[config.mk]
export PLATFORM = asap7
export DESIGN_NAME = intc_prio
export DESIGN_NICKNAME = d
export VERILOG_FILES = /design/src/rtl/intc_prio.sv
export SDC_FILE = /design/constraint.sdc
export NUM_CORES = 1
export LEC_CHECK = 0
export BUFFER_PORTS_ARGS = -buffer_cell BUFx2_ASAP7_75t_R
export CELL_PAD_IN_SITES_DETAIL_PLACEMENT = 1
export CELL_PAD_IN_SITES_GLOBAL_PLACEMENT = 1
export CORE_ASPECT_RATIO = 1.75
export CORE_MARGIN = 3
export CORE_UTILIZATION = 36
export CORNER = BC
export CTS_BUF_LIST = BUFx2_ASAP7_75t_R BUFx4_ASAP7_75t_R BUFx8_ASAP7_75t_R
export CTS_CLUSTER_SIZE = 12
export DETAILED_ROUTE_END_ITERATION = 12
export GPL_ROUTABILITY_DRIVEN = 0
export PLACE_DENSITY = 0.81
export SETUP_SLACK_MARGIN = 50.0
export SLEW_MARGIN = 20
export SYNTH_ARGS = -nofsm -noshare
export SYNTH_HDL_FRONTEND = slang
export SYNTH_SLANG_ARGS = --single-unit
[constraint.sdc]
# times in ps, capacitances in fF
create_clock -name clk -period 130 [get_ports clk]
set_input_delay 13 -clock clk [delete_from_list [all_inputs] [get_ports clk]]
set_output_delay 13 -clock clk [all_outputs]
set_load 5 [all_outputs]
[src/rtl/intc_prio.sv]
// intc_prio: parametrised priority interrupt controller with edge/level channels, masking, nested in-service tracking and vector output.
module intc_prio #(
  parameter int NCH = 4,
  parameter int IDW = 2,
  parameter int PCW = 10,
  parameter logic [PCW-1:0] VEC_BASE = 10'h3C0,
  parameter int VEC_STEP = 4,
  parameter logic [NCH-1:0] EDGE_MODE = {NCH{1'b1}}
) (
  input  logic           clk,
  input  logic           reset,
  input  logic [NCH-1:0] ie,
  input  logic           cfg_we,
  input  logic [NCH-1:0] cfg_mask,
  input  logic           ack,
  input  logic           eoi,
  output logic           irq,
  output logic [PCW-1:0] vec,
  output logic [IDW-1:0] int_id,
  output logic [NCH-1:0] pend_o,
  output logic [NCH-1:0] isr_o
);
  logic [NCH-1:0] ie_q, pend_q, pend_d, isr_q, isr_d, mask_q, mask_d, elig, ack_hot, eoi_hot;
  logic           irq_q, irq_d, acc, blocked;
  logic [IDW-1:0] sel, id_q, id_d;
  logic [PCW-1:0] vec_q, vec_d;
  always_comb begin
    acc = irq_q & ack;
    ack_hot = acc ? NCH'(1) << id_q : '0;
    eoi_hot = eoi ? isr_q & (~isr_q + NCH'(1)) : '0;
    blocked = 1'b0;
    elig = '0;
    sel = '0;
    // a channel is eligible only if no in-service bit sits at or above its priority
    for (int i = 0; i < NCH; i++) begin
      blocked = blocked | isr_q[i];
      elig[i] = pend_q[i] & mask_q[i] & ~blocked;
    end
    for (int i = NCH - 1; i >= 0; i--) sel = elig[i] ? IDW'(i) : sel;
    pend_d = (EDGE_MODE & ((pend_q & ~ack_hot) | (ie & ~ie_q))) | (~EDGE_MODE & ie);
    isr_d = (isr_q & ~eoi_hot) | ack_hot;
    mask_d = cfg_we ? cfg_mask : mask_q;
    irq_d = (|elig) & ~acc;
    id_d = irq_d ? sel : id_q;
    vec_d = irq_d ? VEC_BASE + PCW'(sel) * PCW'(VEC_STEP) : vec_q;
  end
  always_ff @(posedge clk) begin
    if (reset) begin
      ie_q <= '0;
      pend_q <= '0;
      isr_q <= '0;
      mask_q <= '0;
      irq_q <= 1'b0;
      id_q <= '0;
      vec_q <= '0;
    end else begin
      ie_q <= ie;
      pend_q <= pend_d;
      isr_q <= isr_d;
      mask_q <= mask_d;
      irq_q <= irq_d;
      id_q <= id_d;
      vec_q <= vec_d;
    end
  end
  assign irq = irq_q;
  assign vec = vec_q;
  assign int_id = id_q;
  assign pend_o = pend_q;
  assign isr_o = isr_q;
endmodule

* Word level (Yosys, flattened, before mapping)
Cells that the tools add are included.
Widths: inputs -> output; s select.
** Operators by class
- $lt $le $gt $ge :: 0
- Muxes and demuxes :: 6
- Add/sub/neg operators :: 2
- Equality and inequality tests :: 0
- Div/mod/pow operators :: 0
- Bitwise operators :: 28
- Reduce and logical (&&, ||, !) cells :: 1
- $mul :: 0
- Shifts and indexed selects :: 1
** Operators by type and width (number)
- $and 4x4->4 :: 4
- $not 4->4 :: 4
- $and 1x1->1 :: 10
- $add 7x5->8 const A :: 1
- $mux 2 :: 4
- $mux 4 :: 2
- $or 4x4->4 :: 2
- $not 1->1 :: 5
- $add 4x1->4 const B :: 1
- $reduce_or 4->1 :: 1
- $shl 1x2->4 const A :: 1
- $or 1x1->1 :: 3
** Word-level totals
- Output and inout bits :: 21
- Memories :: 0
- ROM bits :: 0
- Input bits :: 13
- Bits in latches :: 0
- Bits in registers :: 29
- Word-level logic and storage cells :: 45
- Memory bits (writable) :: 0

* Longest topological paths before layout
Gate-level depths: netlist of run 1.
- Depth in word-level cells :: 10
- Depth in mapped cells :: 5
- Gate-level depth less buffers :: 4

* Worst setup path after synthesis of run 1
Ideal clock, no wire load.
- Path type :: reg-to-reg
- From :: register isr_q[0], in the netlist isr_o[0]
- To :: register vec_q[8], in the netlist vec[8]
- Arrival :: 123.6 ps
- Slack :: -8.7 ps
- Buffers on the path :: 1
- Required time :: 114.9 ps
- Setup time :: 15.1 ps
- Stages on the path, launching flop included :: 6
- Clock period less this slack :: 138.7 ps
- Cell sequence :: DFFHQNx1 BUFx6f AND3x1 OA21x2 AO22x2 OA21x2
** On the way
- Longest elaborated chain between the ends :: 10
- Elaborated cells on any way between the ends :: 18
- Classes of those cells :: add/sub (1); mux (4); bitwise (12); reduce/logical (1)
** Ends and longest elaborated chain
- start, declared :: RTL line 23 : logic [NCH-1:0] ie_q, pend_q, pend_d, isr_q, isr_d, mask_q, mask_d, elig, ack_hot, eoi_hot;
- start signal, assigned :: RTL line 59 : isr_q <= isr_d;
- $or 1x1->1 (3 in a row) :: RTL line 36 : blocked = blocked | isr_q[i];
- $not 1->1 :: RTL line 37 : elig[i] = pend_q[i] & mask_q[i] & ~blocked;
- $and 1x1->1 :: RTL line 37
- $mux 2 (4 in a row) :: RTL line 39 : for (int i = NCH - 1; i >= 0; i--) sel = elig[i] ? IDW'(i) : sel;
- $add 7x5->8 :: RTL line 45 : vec_d = irq_d ? VEC_BASE + PCW'(sel) * PCW'(VEC_STEP) : vec_q;
- end signal, assigned :: RTL line 63 : vec_q <= vec_d;
- end, declared :: RTL line 26 : logic [PCW-1:0] vec_q, vec_d;
Several ways; a longest one is shown, not always the timed one.
A chain may end at the register's enable or synchronous reset.

* Final worst setup path of run 1
- From :: register isr_q[1], in the netlist isr_o[1]
- To :: register vec_q[3], in the netlist vec[3]
** On the way
- Longest elaborated chain between the ends :: 10
- Elaborated cells on any way between the ends :: 16
- Classes of those cells :: add/sub (1); mux (4); bitwise (10); reduce/logical (1)
** Ends and longest elaborated chain (RTL line)
- $or 1x1->1 (*) :: 36
- $or 1x1->1 (2 in a row) :: 36
- $not 1->1 :: 37
- $and 1x1->1 :: 37
- $mux 2 (4 in a row) :: 39
- $add 7x5->8 :: 45
Every way passes the cells marked *; elsewhere a longest branch is shown, timed or not.

==> flow_summary_export.csv, run 1 <==
group,metric,value,unit
placed_design,portBuffers,29,
synth,ys_warn_count,1,
floorplan,initial_utilization,0.389,
pwr,irDropWorstVdd,5980,uV
critical_path,crit_fanout,4,
grt,grt_max_degree,16,
routing,drcViolationCount,0,
cells_and_area,nets,171,
critical_path,cp.required,157,ps
cts,numCtsBuffers,3,
cells_and_area,fin_area,20.2,sq um
cells_and_area,drive_above_1_share,0.618,
synth,netlist_area,13.3,sq um
timing,fin_crit,136,ps
routing,first_pass_iters,4,
routing,drt-m2-wl,116,microns
worst_hold_path,hold_path_class,"input port to flip-flop",
grt,overflow,0,
routing,dr_wl_m3,195,microns
routing,wl_m4,41,microns
cts,ctsLongestPathBuffers,2,
routing,vias_per_cell,4.92,
synth,postSynthCellCount,106,
placed_design,placed_area,17.0,sq um
placed_design,dpl.hpwl,303,microns
routing,wire_per_inst,1.77,microns
cts,cts-htree-levels,1,
grt,grt.total_usage,0.0309,
cts,clk_latency,34,ps
synth,ys_seq_area_frac,0.437,
floorplan,die-area,149,sq um
timing,tightest_slew,47.1,ps
routing,drtIter0Drc,1,
cells_and_area,diodes,0,
cts,tritoncts,"done",
cells_and_area,syn2layout_area_growth,51.3,%
critical_path,cp.arrival,163,ps
cts,cts.sinks,20,
timing,post-route-period-util,1.05,
synth,syn_area_per_cell,0.126,sq um
status,violations,"setup timing",
timing,slew_headroom,0.853,
timing,fmax,7350,MHz
timing,rsz0062_at_grt,"true",
pwr,p_leak,14.0,nW
status,outcome,"finished with violations",
pwr,p_per_area,27000,mW/mm^2
routing,postRouteAntennaNets,0,
synth,ys_types,24,
timing,hold_viol_final,0,
routing,totalWireLength,378,microns
timing,skew,2.79,ps
cts,path_clk_slew,25,ps
grt,grt_first_pass_wirelength,577,microns
floorplan,coreArea,34.3,sq um
timing,setup_ws,-5.98,ps
floorplan,rows,28,
placed_design,place_ws,-8.56,ps
cts,clockRootBuffer,"BUFx2",
pwr,p_total,0.545,mW
synth,ys_ff_latch,20,
critical_path,startpoint_type,"flip-flop",
floorplan,die_h,14.1,microns
floorplan,ios,34,
timing,drv_slew,0,
floorplan,die_w,10.6,microns
flow_run,drv_cap,0,
critical_path,setup.worst_path.end_class,"flip-flop",
routing,dr_total_vias,1048,
critical_path,worstSetupPathType,"flip-flop to flip-flop",
grt,grt_pass1_vias,1127,
timing,setup_viol,6,
-- state kept, by name, indices dropped and copies added, names as in the netlist --
register  count
ie_q          4
mask_q        4
isr_o         4
irq           1
vec           2
int_id        1
pend_o        4
-- cells in the final DEF (no fill, tap or decap), drive strengths merged --
| master | synthesis | layout |
|---|---|---|
| NAND2 | 9 | 9 |
| AND3 | 2 | 2 |
| AND4 | 4 | 4 |
| AOI221 | 1 | 1 |
| AO22 | 3 | 3 |
| OR4 | 1 | 1 |
| OA21 | 9 | 9 |
| AND2 | 7 | 7 |
| OR2 | 1 | 1 |
| INV | 17 | 17 |
| BUF | 12 | 60 |
| TIELO | 1 | 4 |
| AO21 | 3 | 3 |
| DFFHQN | 20 | 20 |
| AOI21 | 4 | 4 |
| OA211 | 5 | 5 |
| NOR2 | 6 | 6 |
| AO32 | 1 | 1 |
-- metal layers --
metal  up-vias  part of all wire  GRT usage
M1         435                 -          -
M2         542              0.31     0.0471
M3          49              0.52     0.0652
M4          22              0.11     0.0208
M5           0             0.063     0.0182
M6           0                 0          0
M7           -                 0          0
-- metrics by stage --
| stage | hold WS, ps | std cells | setup TNS [ps] | util |
|---|---|---|---|---|
| finish | 2.01 | 213 | -26.3 | 0.588 |
| global route | 0.491 | 213 | -61.0 | 0.588 |
| CTS | 1.24 | 208 | -21.5 | 0.576 |
| detailed placement | 29.4 | 189 | -32.4 | 0.495 |
| global placement | 29.0 | 189 | -22.8 | 0.495 |
| floorplan | 15.9 | 109 | -29.4 | - |
-- critical path, stage by stage (launching register included) --
cell,delay (ps)
DFFHQNx1,50
AND3x1,23
OA21x2,20
AO21x1,15
AND3x2,20
-- layout make-up --
cell class	count	area (sq um)
clock buffers	4	0.394
fillers	265	14.1
inverters	17	0.933
multi-input cells	56	5.76
flip-flops and latches	20	5.83
well taps	56	1.63
tie cells	4	0.175
repair buffers	56	5.45
-- cell usage after synthesis --
cell	instances	area share
AO22x1	1	0.0098
OR2x2	1	0.0066
NOR2x1	6	0.039
AO32x1	1	0.0087
OA21x2	9	0.069
TIELOx1	1	0.0033
AND3x1	1	0.0066
INVx1	16	0.052
AND3x2	1	0.0077
AND2x4	1	0.011
BUFx6f	1	0.011
AO21x1	2	0.013
AOI21x1	4	0.035
AND4x1	4	0.031
BUFx2	11	0.060
INVx2	1	0.0044
AOI221x1	1	0.015
OA211x2	5	0.044
AO22x2	2	0.022
DFFHQNx1	20	0.44
AND2x2	6	0.039
NAND2x1	9	0.059
AO21x2	1	0.0077
OR4x1	1	0.0077
-- path summary, 6_finish.rpt --
check        slack (ps)  cells past startpoint        end     start
min                   2                      3   isr_o[1]       eoi
min reg2reg          51                      2  pend_o[3]   ie_q[3]
max                  -6                      4     vec[3]  isr_o[1]
max reg2reg          -6                      4     vec[3]  isr_o[1]
-- cells by family after synthesis --
family	Yosys count	synth area share
buffers and inverters	29	0.128
AO/OA/AOI/OAI	26	0.224
flip-flops	20	0.437
AND/OR/NAND/NOR	30	0.208
other	1	0.00328
-- power by group --
group / internal (mW) / total [mW] / switching (mW)
Combinational: 0.0781 / 0.153 / 0.0745
Sequential: 0.245 / 0.255 / 0.00949
Clock: 0.0660 / 0.137 / 0.0714
Total: 0.389 / 0.545 / 0.155
-- repair_timing --
action | in CTS | in global routing
setup buffers | 6 | 4
gates resized for setup | 52 | 0
endpoints found under the setup margin | 31 | 33
pin swaps | 4 | 4
hold buffers | 9 | 1
endpoints found under the hold margin | 12 | 1
Note: power is estimated with default switching activity, not from simulation.
==> run 2, diff against run 1 <==
- CAP_MARGIN: not set -> 0
- RECOVER_POWER: not set -> 50
==> run 2 against run 1 <==
Largest power group unchanged. Highest routed layer unchanged. Utilization fell by 0.13 points. Maximum frequency is 0.12% lower. Register-to-register slack hardly changed. Design area is 0.22% lower. The flow still finishes with violations (setup timing).
==> flow_summary_export.csv, run 2 (synthesis gave the netlist of run 1 again) <==
group,metric,value,unit
placed_design,dpl.hpwl,303,microns
status,violations,"setup timing",
cts,numCtsBuffers,3,
cells_and_area,fill_cells,266,
timing,fmax,7350,MHz
routing,totalWireLength,378,microns
cells_and_area,final_common_cell,"BUFx2",
cells_and_area,drive_above_1_share,0.611,
worst_hold_path,hold_path_class,"input port to flip-flop",
status,outcome,"finished with violations",
routing,drcViolationCount,0,
critical_path,critPathSlowestCell,"DFFHQNx1",
grt,grt.total_usage,0.0309,
critical_path,setup.worst_path.end_class,"flip-flop",
timing,drv_slew,0,
routing,wl_m4,41,microns
cells_and_area,multi_input_area,5.76,sq um
floorplan,ios,34,
routing,postRouteAntennaNets,0,
timing,slew_headroom,0.776,
floorplan,initial_utilization,0.389,
pwr,p_total,0.544,mW
timing,rsz0062_at_grt,"true",
grt,grt_first_pass_wirelength,577,microns
critical_path,crit_fanout,4,
cts,clockRootBuffer,"BUFx2",
cts,cts.sinks,20,
cts,ctsLongestPathBuffers,2,
cells_and_area,seqCellArea,5.83,sq um
grt,grt_pass1_vias,1127,
cells_and_area,diodes,0,
timing,skew,2.79,ps
critical_path,worstSetupPathType,"flip-flop to flip-flop",
critical_path,r2r-end,"vec[3]",
cells_and_area,nets,171,
timing,hold_viol_final,0,
routing,wire_per_inst,1.77,microns
timing,setup_viol,6,
critical_path,cp.required,157,ps
floorplan,die_h,14.1,microns
cells_and_area,fin_cells,213,
pwr,irDropWorstVdd,5980,uV
cts,tritoncts,"done",
grt,overflow,0,
cells_and_area,mostFrequentLayoutCells,"25 x BUFx2, 20 x DFFHQNx1, 19 x BUFx3, 15 x BUFx6f, 10 x INVx2",
placed_design,portBuffers,29,
critical_path,slowest_delay,50,ps
critical_path,worstRegToRegCells,4,
grt,grt_max_degree,16,
placed_design,place_ws,-8.56,ps
timing,setup_ws,-6.14,ps
routing,vias_per_cell,4.92,
placed_design,dp.cells,189,
timing,tightest_slew,71.8,ps
critical_path,startpoint_type,"flip-flop",
flow_run,drv_cap,0,
pwr,p_leak,14.0,nW
floorplan,die-area,149,sq um
critical_path,r2r_setup_slack,-6,ps
routing,dr_wl_m3,195,microns
timing,fin_crit,136,ps
cts,clk_latency,34,ps
routing,first_pass_iters,4,
routing,drt-m2-wl,116,microns
routing,drtIter0Drc,1,
cells_and_area,syn2layout_area_growth,50.9,%
pwr,p_per_area,27000,mW/mm^2
floorplan,coreArea,34.3,sq um
critical_path,cp.arrival,163,ps
worst_hold_path,hold_path_startpoint,"ie[3]",
worst_hold_path,holdPathEnd,"ie_q[3]",
cts,cts-htree-levels,1,
timing,post-route-period-util,1.05,
floorplan,die_w,10.6,microns
worst_hold_path,holdPathStages,3,
critical_path,r2r-start,"isr_o[1]",
critical_path,crit_chain,"AND3x1 -> OA21x2 -> AO21x1 -> AND3x2",
floorplan,rows,28,
routing,dr_total_vias,1048,
cts,path_clk_slew,25,ps
[run 2: area by class of cell]
type	instances	area share
tie cells	4	0.00869
flip-flops and latches	20	0.290
multi-input cells	56	0.286
inverters	17	0.0442
repair buffers	56	0.271
well taps	56	0.0811
clock buffers	4	0.0196
[run 2: how the worst max path moves through the flow]
| stage | startpoint | end | slack, ps | cells after the start |
|---|---|---|---|---|
| after floorplan | isr_o[0] | vec[8] | -8 | 5 |
| after global placement | isr_o[1] | vec[8] | -6 | 4 |
| after detailed placement | isr_o[1] | vec[8] | -9 | 4 |
| after CTS | isr_o[0] | isr_o[0] | -6 | 3 |
| after global routing | isr_o[0] | isr_o[0] | -11 | 3 |
| final | isr_o[1] | vec[3] | -6 | 4 |
[run 2: stage by stage]
| stage | TNS [ps] | area [sq um] | hold WS (ps) | util |
|---|---|---|---|---|
| final | -26.7 | 20.1 | 2.18 | 0.587 |
| after global routing | -61.8 | 20.1 | 0.491 | 0.587 |
| after CTS | -21.5 | 19.8 | 1.24 | 0.576 |
| after detailed placement | -32.4 | 17.0 | 29.4 | 0.495 |
| after global placement | -22.8 | 17.0 | 29.0 | 0.495 |
| after floorplan | -29.4 | 13.9 | 15.9 | - |
[run 2: layer usage]
| layer | GRT usage | part of all wire | vias up |
|---|---|---|---|
| M4 | 0.0208 | 0.11 | 22 |
| M3 | 0.0652 | 0.52 | 49 |
| M1 | - | - | 435 |
| M7 | 0 | 0 | - |
| M5 | 0.0182 | 0.063 | 0 |
| M6 | 0 | 0 | 0 |
| M2 | 0.0471 | 0.31 | 542 |
[run 2: power by group]
part	switching, mW	total [mW]	leakage [nW]	internal [mW]
combinational	0.0741	0.152	10.4	0.0780
clock	0.0714	0.137	0.283	0.0660
sequential	0.00949	0.255	3.23	0.245
total	0.155	0.544	14.0	0.389
[run 2: repair_timing]
item | in CTS | in global routing
hold buffers | 9 | 1
setup endpoints to repair | 31 | 33
pin swaps | 4 | 4
setup buffers | 6 | 4
hold endpoints to repair | 12 | 1
gates resized for setup | 52 | 0
[run 2: critical path: cells and delay by family (launching register included)]
| family | cells | cell delay [ps] |
|---|---|---|
| compound gates | 2 | 35 |
| flops | 1 | 50 |
| simple gates | 2 | 43 |
==> run 3, diff against run 2 <==
- BUFFER_PORTS_ARGS: -buffer_cell BUFx2_ASAP7_75t_R -> -buffer_cell BUFx4_ASAP7_75t_R
==> run 3 against run 2 <==
The flow still finishes with violations (setup timing). Largest power group unchanged. Global-route usage hardly changed. Sequential power hardly changed. Clock skew is 0.27 ps lower. Die area stayed put. Via count is 0.57% lower. Non-clock buffer count is 1 lower. Setup slack better by 2.5 ps. Design area is 1.4% higher. Routed wire length is 1.3% lower. Sequential share of layout area is 0.41 points lower. Maximum frequency is 1.9% higher.
==> flow_summary_export.csv, run 3 (synthesis gave the netlist of run 1 again) <==
group,metric,value,unit
critical_path,crit_chain,"BUFx3 -> INVx2 -> BUFx6f",
placed_design,placed_area,17.9,sq um
critical_path,endpoint,"isr_o[0]",
critical_path,slowest_delay,48,ps
cells_and_area,fin_area,20.4,sq um
timing,finalSetupTns,-16.0,ps
routing,vias_per_cell,4.94,
routing,dr_wl_m3,186,microns
routing,drt-m2-wl,118,microns
grt,grt_first_pass_wirelength,571,microns
cells_and_area,fin_util,0.596,
pwr,switching_share,0.296,
routing,totalWireLength,373,microns
cts,numCtsBuffers,3,
pwr,seqPwrFrac,0.499,
timing,fmax,7480,MHz
floorplan,initial_utilization,0.389,
cts,tritoncts,"done",
placed_design,portBuffers,29,
cts,cts.sinks,20,
placed_design,dp.cells,190,
pwr,p_leak,14.7,nW
cts,cts-htree-levels,1,
grt,grt_pass1_vias,1114,
routing,first_pass_iters,2,
cts,path_clk_slew,24,ps
pwr,irDropWorstVdd,8260,uV
routing,wire_per_inst,1.77,microns
pwr,p_sw,0.151,mW
cells_and_area,final_common_cell,"BUFx3",
worst_hold_path,hold_path_class,"input port to flip-flop",
routing,wl_m4,36,microns
timing,post-route-period-util,1.03,
routing,postRouteAntennaNets,0,
pwr,p_int,0.359,mW
timing,hold_viol_final,0,
timing,slew_headroom,0.785,
critical_path,cp.required,117,ps
placed_design,dpl.hpwl,306,microns
critical_path,worstSetupPathType,"flip-flop to output port",
timing,fin_crit,134,ps
floorplan,die_h,14.1,microns
timing,tightest_slew,68.7,ps
critical_path,r2r_setup_slack,-2,ps
routing,dr_total_vias,1042,
pwr,p_per_area,25000,mW/mm^2
cts,ctsLongestPathBuffers,2,
cells_and_area,diodes,0,
cells_and_area,drive_above_1_share,0.613,
critical_path,cp-startpoint,"isr_o[0]",
cells_and_area,fill_cells,271,
pwr,p_clk_frac,0.195,
critical_path,worstRegToRegCells,4,
cells_and_area,syn2layout_area_growth,53.1,%
cells_and_area,mostFrequentLayoutCells,"21 x BUFx3, 20 x DFFHQNx1, 17 x BUFx6f, 12 x BUFx4, 11 x INVx2",
cells_and_area,nets,170,
critical_path,startpoint_type,"flip-flop",
cts,clockRootBuffer,"BUFx2",
floorplan,die-area,149,sq um
cells_and_area,fin_cells,211,
critical_path,setup.worst_path.end_class,"output port",
critical_path,crit_fanout,4,
cts,clk_latency,34,ps
routing,drtIter0Drc,13,
status,violations,"setup timing",
floorplan,coreArea,34.3,sq um
grt,overflow,0,
critical_path,r2r-start,"isr_o[1]",
timing,skew,2.52,ps
critical_path,critPathSlowestCell,"DFFHQNx1",
floorplan,die_w,10.6,microns
grt,grt_max_degree,16,
flow_run,drv_cap,0,
floorplan,rows,28,
routing,drcViolationCount,0,
floorplan,ios,34,
critical_path,cp.arrival,121,ps
grt,grt.total_usage,0.0310,
timing,setup_viol,7,
critical_path,r2r-end,"vec[8]",
status,outcome,"finished with violations",
pwr,comb_power_share,0.306,
timing,setup_ws,-3.67,ps
timing,rsz0062_at_grt,"true",
timing,drv_slew,0,
pwr,p_total,0.510,mW
-- run 3: changes by cell type in the layout (fill, tap and decap cells not counted) --
cell,previous run,this run
BUFx6f,15,17
INVx2,10,11
BUFx4,0,12
INVx1,7,6
BUFx8,1,0
BUFx3,19,21
BUFx2,25,8
-- run 3: cell type report --
cell class / count / area (sq um) / area share
well taps: 56 / 1.63 / 0.0799
tie cells: 4 / 0.175 / 0.00857
clock buffers: 3 / 0.219 / 0.0107
multi-input cells: 56 / 5.76 / 0.282
flip-flops and latches: 20 / 5.83 / 0.286
inverters: 17 / 0.904 / 0.0443
repair buffers: 55 / 5.90 / 0.289
-- run 3: worst min path at each step --
stage | from | end | cells past startpoint
after detailed placement | reset | isr_o[3] | 2
after floorplan | ie[0] | ie_q[0] | 1
after global placement | reset | isr_o[3] | 2
after global routing | cfg_mask[0] | mask_q[0] | 2
final | cfg_mask[0] | mask_q[0] | 2
after CTS | cfg_mask[0] | mask_q[0] | 2
-- run 3: critical path: cells and delay by family, from the launching register on --
family                 cells  cell delay [ps]
buffers and inverters      3               38
flip-flops                 1               48
-- run 3: what timing repair did --
item	4_1_cts	5_1_grt
endpoints found under the setup margin	30	33
hold endpoints to repair	8	0
pin swaps	3	5
gates resized for setup	40	0
hold buffers	5	0
setup buffers	10	3
-- run 3: metal layers --
layer	vias to the layer above	track usage
M5	2	0.0156
M3	47	0.0658
M1	432	-
M6	0	0
M7	-	0
M4	25	0.0216
M2	536	0.0483
-- run 3: power by group through the flow --
stage	Clock, mW	Combinational (mW)	Sequential (mW)
after floorplan	0	0.0918	0.263
after detailed placement	0	0.129	0.264
after global placement	0	0.127	0.264
final	0.0995	0.156	0.254
after CTS	0.101	0.156	0.254
after global routing	0.107	0.163	0.255
-- run 3: stage by stage --
stage	worst slack (ps)	hold slack (ps)
floorplan	-7.75	15.9
global placement	-4.79	32.5
detailed placement	-7.00	33.0
CTS	-4.72	2.20
global route	-8.99	0.380
finish	-3.67	1.98
